===== config.mk =====
export PLATFORM = ihp-sg13g2
export DESIGN_NAME = dmem_arbiter
export DESIGN_NICKNAME = d
export VERILOG_FILES = /design/src/rtl/dmem_arbiter.sv
export SDC_FILE = /design/constraint.sdc
export NUM_CORES = 1
export LEC_CHECK = 0
export ABC_AREA = 1
export BUFFER_PORTS_ARGS = -buffer_cell sg13g2_buf_2
export CORE_MARGIN = 22
export CORE_UTILIZATION = 35
export CTS_CLUSTER_SIZE = 7
export DETAILED_ROUTE_END_ITERATION = 12
export PLACE_DENSITY = 0.72
export SKIP_LAST_GASP = 1
export SLEW_MARGIN = 20
export SYNTH_ARGS = -nofsm -noshare
export SYNTH_HDL_FRONTEND = slang
export SYNTH_SLANG_ARGS = --single-unit
export TNS_END_PERCENT = 10

===== constraint.sdc =====
create_clock -name clk -period 4.6 [get_ports clk]
set_clock_uncertainty 0.2 [all_clocks]
set_input_delay 0.69 -clock clk [delete_from_list [all_inputs] [get_ports clk]]
set_output_delay 0.69 -clock clk [all_outputs]
set_load 0.03 [all_outputs]

===== src/rtl/dmem_arbiter.sv =====
// rtl/dmem_arbiter.sv - round-robin arbiter sharing one data-memory port between core and loader
//
// Purpose: serialises core and loader accesses onto a single combinational-read
//          data memory. One transaction at a time: IDLE -> ACCESS (WAIT_CYCLES+1) -> RESP.
// Ports:
//   clk, reset                          clock (rising edge), async active-high reset
//   c_req/c_wmask/c_addr/c_wdata        core request (wmask 0 = load)
//   c_ack/c_rdata                       core one-cycle completion pulse, load data
//   l_req/l_wmask/l_addr/l_wdata        loader request (wmask 0 = load)
//   l_ack/l_rdata                       loader one-cycle completion pulse, load data
//   m_wmask/m_addr/m_wdata/m_rdata      shared data-memory port
//   busy                                high whenever not IDLE
// Configuration macro: DMEM_ARB_LOADER_PRIO_EN - when defined, ties always go to
//          the loader and no last-owner state is kept.

module dmem_arbiter #(
    parameter int WAIT_CYCLES = 0
) (
    input  logic        clk,
    input  logic        reset,
    input  logic        c_req,
    input  logic [3:0]  c_wmask,
    input  logic [31:0] c_addr,
    input  logic [31:0] c_wdata,
    output logic        c_ack,
    output logic [31:0] c_rdata,
    input  logic        l_req,
    input  logic [3:0]  l_wmask,
    input  logic [31:0] l_addr,
    input  logic [31:0] l_wdata,
    output logic        l_ack,
    output logic [31:0] l_rdata,
    output logic [3:0]  m_wmask,
    output logic [31:0] m_addr,
    output logic [31:0] m_wdata,
    input  logic [31:0] m_rdata,
    output logic        busy
);

    typedef enum logic [1:0] {IDLE, ACCESS, RESP} state_t;

    localparam logic [2:0] WAIT_INIT = 3'(WAIT_CYCLES);

    state_t      state, state_nxt;
    logic        owner;          // 1 = loader owns the current transaction
    logic        first_q;        // first ACCESS cycle: the only cycle the write mask is driven
    logic [2:0]  wcnt;
    logic [3:0]  wmask_q;
    logic [31:0] addr_q;
    logic [31:0] wdata_q;
    logic        grant_any;
    logic        grant_l;
    logic        last_access;

    assign grant_any   = c_req | l_req;
    assign last_access = (wcnt == 3'd0);

`ifdef DMEM_ARB_LOADER_PRIO_EN
    assign grant_l = l_req;
`else
    logic last_owner;    // 1 = loader was served last; reset to loader so the core wins the first tie

    // Loader wins when alone, or on a tie when the core was served last.
    assign grant_l = l_req & (~c_req | ~last_owner);

    always_ff @(posedge clk or posedge reset) begin
        if (reset) begin
            last_owner <= 1'b1;
        end else if (state == IDLE && grant_any) begin
            last_owner <= grant_l;
        end
    end
`endif

    always_ff @(posedge clk or posedge reset) begin
        if (reset) begin
            state <= IDLE;
        end else begin
            state <= state_nxt;
        end
    end

    always_comb begin
        state_nxt = state;
        c_ack     = 1'b0;
        l_ack     = 1'b0;
        m_wmask   = 4'd0;
        busy      = 1'b1;
        case (state)
            IDLE: begin
                busy = 1'b0;
                if (grant_any) begin
                    state_nxt = ACCESS;
                end
            end
            ACCESS: begin
                if (first_q) begin
                    m_wmask = wmask_q;
                end
                if (last_access) begin
                    state_nxt = RESP;
                end
            end
            RESP: begin
                c_ack     = ~owner;
                l_ack     = owner;
                state_nxt = IDLE;
            end
            default: begin
                state_nxt = IDLE;
            end
        endcase
    end

    assign m_addr  = addr_q;
    assign m_wdata = wdata_q;

    always_ff @(posedge clk or posedge reset) begin
        if (reset) begin
            owner   <= 1'b0;
            first_q <= 1'b0;
            wcnt    <= 3'd0;
            wmask_q <= 4'd0;
            addr_q  <= 32'd0;
            wdata_q <= 32'd0;
            c_rdata <= 32'd0;
            l_rdata <= 32'd0;
        end else begin
            case (state)
                IDLE: begin
                    if (grant_any) begin
                        owner   <= grant_l;
                        first_q <= 1'b1;
                        wcnt    <= WAIT_INIT;
                        wmask_q <= grant_l ? l_wmask : c_wmask;
                        addr_q  <= grant_l ? l_addr  : c_addr;
                        wdata_q <= grant_l ? l_wdata : c_wdata;
                    end
                end
                ACCESS: begin
                    first_q <= 1'b0;
                    if (!last_access) begin
                        wcnt <= wcnt - 3'd1;
                    end else if (wmask_q == 4'd0) begin
                        // Only loads update rdata; stores leave the last load result visible.
                        if (owner) begin
                            l_rdata <= m_rdata;
                        end else begin
                            c_rdata <= m_rdata;
                        end
                    end
                end
                default: begin
                end
            endcase
        end
    end

endmodule

Yosys cells after proc, flatten, opt, wreduce, memory -nomap -nowiden
Index checks and enable logic that the tools add are counted.
- add/sub/neg operators: 1
- $mul: 0
- div/mod/pow operators: 0
- order comparisons: 0
- equal/unequal tests: 5
- shifts and indexed selects: 0
- muxes and demuxes: 16
- bitwise operators: 6
- reductions and logical operators: 11
- operator list (kind ; count):
    2-to-1 mux 32 bit ; 2
    2-to-1 mux 4 bit ; 3
    AND reduction 4 bit ; 2
    2-to-1 mux 3 bit ; 2
    != test 2 bit, second input constant ; 3
    one-hot mux 3 bit (2 select lines) ; 1
    AND reduction 2 bit ; 3
    zero test 4 bit ; 1
    2-to-1 mux 1 bit ; 4
    2-to-1 mux 2 bit ; 2
    one-hot mux 2 bit (2 select lines) ; 1
    zero test 3 bit ; 1
    inverter 1 bit ; 3
    AND reduction 3 bit ; 1
    subtractor 3 x 1 -> 3 bit, second input constant ; 1
    equality test 2 x 1 -> 1 bit, second input constant ; 1
    equality test 2 bit, second input constant ; 1
    zero test 2 bit ; 1
    bitwise OR 1 bit ; 2
    one-hot mux 1 bit (2 select lines) ; 1
    nonzero test 2 bit ; 1
    bitwise AND 1 bit ; 1
    logical AND 1 bit ; 1
- register bits: 140
- latch bits: 0
- memory bits (writable): 0
- ROM bits: 0
- bits of input ports: 172
- output and inout bits: 135
- word-level logic and storage cells: 49
- memories kept: 0

Logic depth before layout (Yosys ltp)
- word-level depth: 4
- mapped depth: 10
- depth with buffers taken out: 7

Worst setup path after synthesis
OpenSTA, ideal clock, no wires.
- kind: register -> output
- from: register owner
- to: output l_ack
- arrival time: 0.816 ns
- required time: 3.710 ns
- setup slack: 2.894 ns
- cell stages (with the launch flop): 5
- path buffers: 2
- cells stage by stage: dfrbpq_1 -> buf_2 -> inv_1 -> buf_1 -> nor3_1
- word-level cells in the longest chain between the ends: 1
- ends and longest elaborated chain (item ; line ; text):
    start, declared ; 45 ; logic owner;
    start signal, assigned ; 132 ; owner <= grant_l;
    2-to-1 mux 1 bit ; 89 ; case (state)
    end, declared ; 31 ; output logic l_ack,
Every way passes these cells.

Worst setup path in the final report
- from: register state[0]
- to: output m_wmask[3]
- word-level cells in the longest chain between the ends: 2
- ends and longest elaborated chain (item ; line ; text):
    start, declared ; 44 ; state_t state, state_nxt;
    start signal, assigned ; 79 ; state <= state_nxt;
    equality test 2 x 1 -> 1 bit ; 89 ;
    2-to-1 mux 4 bit ; 89 ;
    end, declared ; 33 ; output logic [3:0] m_wmask,
Every way passes these cells.

==> impl_metrics.py <==
metrics = {
    "detailed_routing": {
        "wire_per_inst_um": 28.17,
        "vias": 6081,
        "wl_mm": 31.35,
        "drcViolationCount": 0,
        "ant_nets": 0,
        "via_per_inst": 5.464,
        "first_iter_violations": 191,
        "first_pass_iters": 4,
    },
    "global_route": {
        "grt_pass1_wl_mm": 46.12,
        "track_usage": 0.08023,
        "grt_pass1_vias": 6651,
        "grt_max_degree": 17,
        "antenna_found_initial": 0,
        "grt_overflow": 0,
    },
    "synthesis": {
        "postSynthAreaPerCell_um2": 16.48,
        "synth_area_leaders": "dfrbpq_1 59%, nand2_1 21%, nand4_1 6.0%",
        "netlist.area_leader.share": 0.5896,
        "synth-main-ff-cell": "dfrbpq_1",
        "syn_nets": 878,
        "netlist_area_mm2": 0.01163,
        "synth_area_leader_cell": "dfrbpq_1",
        "yosysSeqAreaShare": 0.5896,
        "synth_common_cells": "338 x nand2_1, 140 x dfrbpq_1, 72 x nand3_1",
        "synthCells": 706,
        "synth_warnings": 1,
        "synth.most_common_cell": "nand2_1",
        "synth-seq-cells": 140,
        "yosysUniqueCellTypes": 19,
    },
    "status": {
        "violations": "fanout limit",
        "outcome": "finished, violations left",
    },
    "setup_path": {
        "endpoint_kind": "output pin",
        "worst_setup_path_start_kind": "register",
        "arrival_ps": 1140,
        "worst-path-buf-inv": 2,
        "critPathMaxFanout": 5,
        "path_class": "register to output pin",
        "crit_family": "simple AND/OR/NAND/NOR gates",
        "required_ps": 3710,
        "cp_cell_sequence": "inv_2 > nor2_2 > nand2_1 > nor2_1 > buf_2",
        "cpMaxStageDelayCell": "dfrbpq_1",
        "slowest_delay_ps": 220,
    },
    "cells_and_area": {
        "syn_to_final_growth_pct": 37.48,
        "nNetsFinal": 1275,
        "n_antenna_cell": 0,
        "finish.instance_area_mm2": 0.01599,
        "fillers": 1950,
        "drive_above_1_share": 0.3226,
    },
    "timing": {
        "rsz0062_at_grt": "false",
        "tns_ps": 0,
        "worst_pin_slew_ps": 370.1,
        "maxSlewViolCount": 0,
        "setup_viol": 0,
        "finalHoldViolCount": 0,
        "drv_fanout": 1,
        "fin_crit_ps": 2031,
        "max_freq_ghz": 0.4924,
        "setup_slack_ps": 2569,
        "slew_headroom": 0.8524,
        "period_share": 0.4415,
    },
    "power_and_ir_drop": {
        "seqPwrFrac": 0.443,
        "power_leakage_nw": 1173,
        "ir_drop_mv": 7.979,
        "p_int_mw": 4.099,
        "power_switching_mw": 1.887,
        "powerDensity_mw_per_mm2": 374.4,
        "p_comb_frac": 0.311,
        "fin_total_pwr_mw": 5.987,
        "clockPowerShare": 0.246,
        "netSwitchingFraction": 0.3152,
    },
    "placed_design": {
        "dpl_worst_slack_ps": 2288,
        "detailed_place_hpwl_mm": 25.81,
        "placed_area_mm2": 0.01442,
        "gp_congestion": 0.6399,
        "port_buffers": 306,
    },
    "die": {
        "die_w_um": 226.3,
        "tap_cells": 0,
        "dieArea_mm2": 0.05121,
        "num_rows": 48,
        "die_y_um": 226.3,
        "io_pins": 307,
        "core_area_mm2": 0.03301,
        "initial_core_util": 0.3524,
    },
    "cts": {
        "cts_buffer_depth": 3,
        "postCtsSetupBuffers": 0,
        "cts.clk_slew.worst_paths_ps": 30,
        "clock-sinks": 140,
        "cts_buffers": 49,
        "cts_htree_levels": 5,
        "post_cts_resized": 0,
        "clk_latency_ps": 370,
        "cts_hold_buf": 0,
        "cts_tree": "done",
        "cts_root_buffer": "buf_8",
    },
    "worst_hold_path": {
        "hold_class": "register to register",
    },
    "job": {
        "maxCapViolCount": 0,
    },
}
==> per-stage QoR <==
| stage | util | std cells | hold WS [ps] |
|---|---|---|---|
| finish | 0.4845 | 1113 | 68.68 |
| global placement | 0.4370 | 1052 | 60.18 |
| floorplan | - | 706 | 49.01 |
| global route | 0.4845 | 1113 | 87.83 |
| detailed placement | 0.4370 | 1052 | 64.78 |
| CTS | 0.4845 | 1113 | 72.73 |
==> cell usage in the layout (no fill, tap or decap) <==
| cell | n |
|---|---|
| a21o_1 | 2 |
| a21oi_1 | 2 |
| buf_1 | 94 |
| buf_16 | 16 |
| buf_2 | 306 |
| buf_8 | 33 |
| dfrbpq_1 | 140 |
| inv_1 | 24 |
| inv_2 | 1 |
| nand2_1 | 338 |
| nand2b_1 | 1 |
| nand3_1 | 72 |
| nand4_1 | 64 |
| nor2_1 | 8 |
| nor2_2 | 3 |
| nor2b_1 | 2 |
| nor3_1 | 2 |
| o21ai_1 | 4 |
| xor2_1 | 1 |
==> power by group through the flow <==
| stage | clock [mW] | combinational, mW | sequential [mW] |
|---|---|---|---|
| after CTS | 1.49 | 1.87 | 2.66 |
| after floorplan | 0 | 0.707 | 3.12 |
| after detailed placement | 0 | 1.87 | 2.66 |
| after global placement | 0 | 1.85 | 2.66 |
| after global routing | 1.55 | 2.01 | 2.70 |
| final | 1.48 | 1.86 | 2.65 |
==> flip-flops by register name, indices dropped and copies added (netlist names), 2 cells and up <==
signal and flops:
wcnt 3, l_rdata 32, state 2, m_wdata 32
m_addr 32, c_rdata 32, wmask_q 4
==> worst min-delay path: stages (launching register included) <==
cell and delay (ps):
dfrbpq_1 160, inv_1 40, a21oi_1 30
==> kinds of logic after synthesis <==
family | synth area share
AND/OR/NAND/NOR | 0.3386
AO/OA/AOI/OAI | 0.006863
flip-flops | 0.5896
XOR/XNOR | 0.001248
buffers and inverters | 0.06364
==> worst paths after layout <==
| kind | depth (start not counted) | end | slack [ps] | start |
|---|---|---|---|---|
| min in group asynchronous | 2 | l_rdata[31] | 500 | reset |
| min reg2reg | 2 | wcnt[2] | 70 | wcnt[2] |
| max reg2reg | 9 | c_rdata[17] | 2670 | state[0] |
| max in group asynchronous | 6 | m_wdata[14] | 2770 | reset |
| min | 2 | wcnt[2] | 70 | wcnt[2] |
| max | 5 | m_wmask[3] | 2570 | state[0] |
==> area by class of cell <==
class                           count  area, um^2  area share
Timing Repair Buffer              400        3458      0.2162
Multi-Input combinational cell    499        4033      0.2522
Clock inverter                     12       65.32    0.004084
Clock buffer                       49        1504     0.09406
Inverter                           13       72.58    0.004538
Sequential cell                   140        6858      0.4289
==> routing by layer <==
metal	up-vias	routed length [um]	GRT usage
Metal1	3232	-	-
Metal2	2774	14570	0.1723
Metal3	75	16420	0.1500
Metal4	0	359	0
Metal5	-	0	0
No activity file was read; power rests on OpenSTA's default activity.
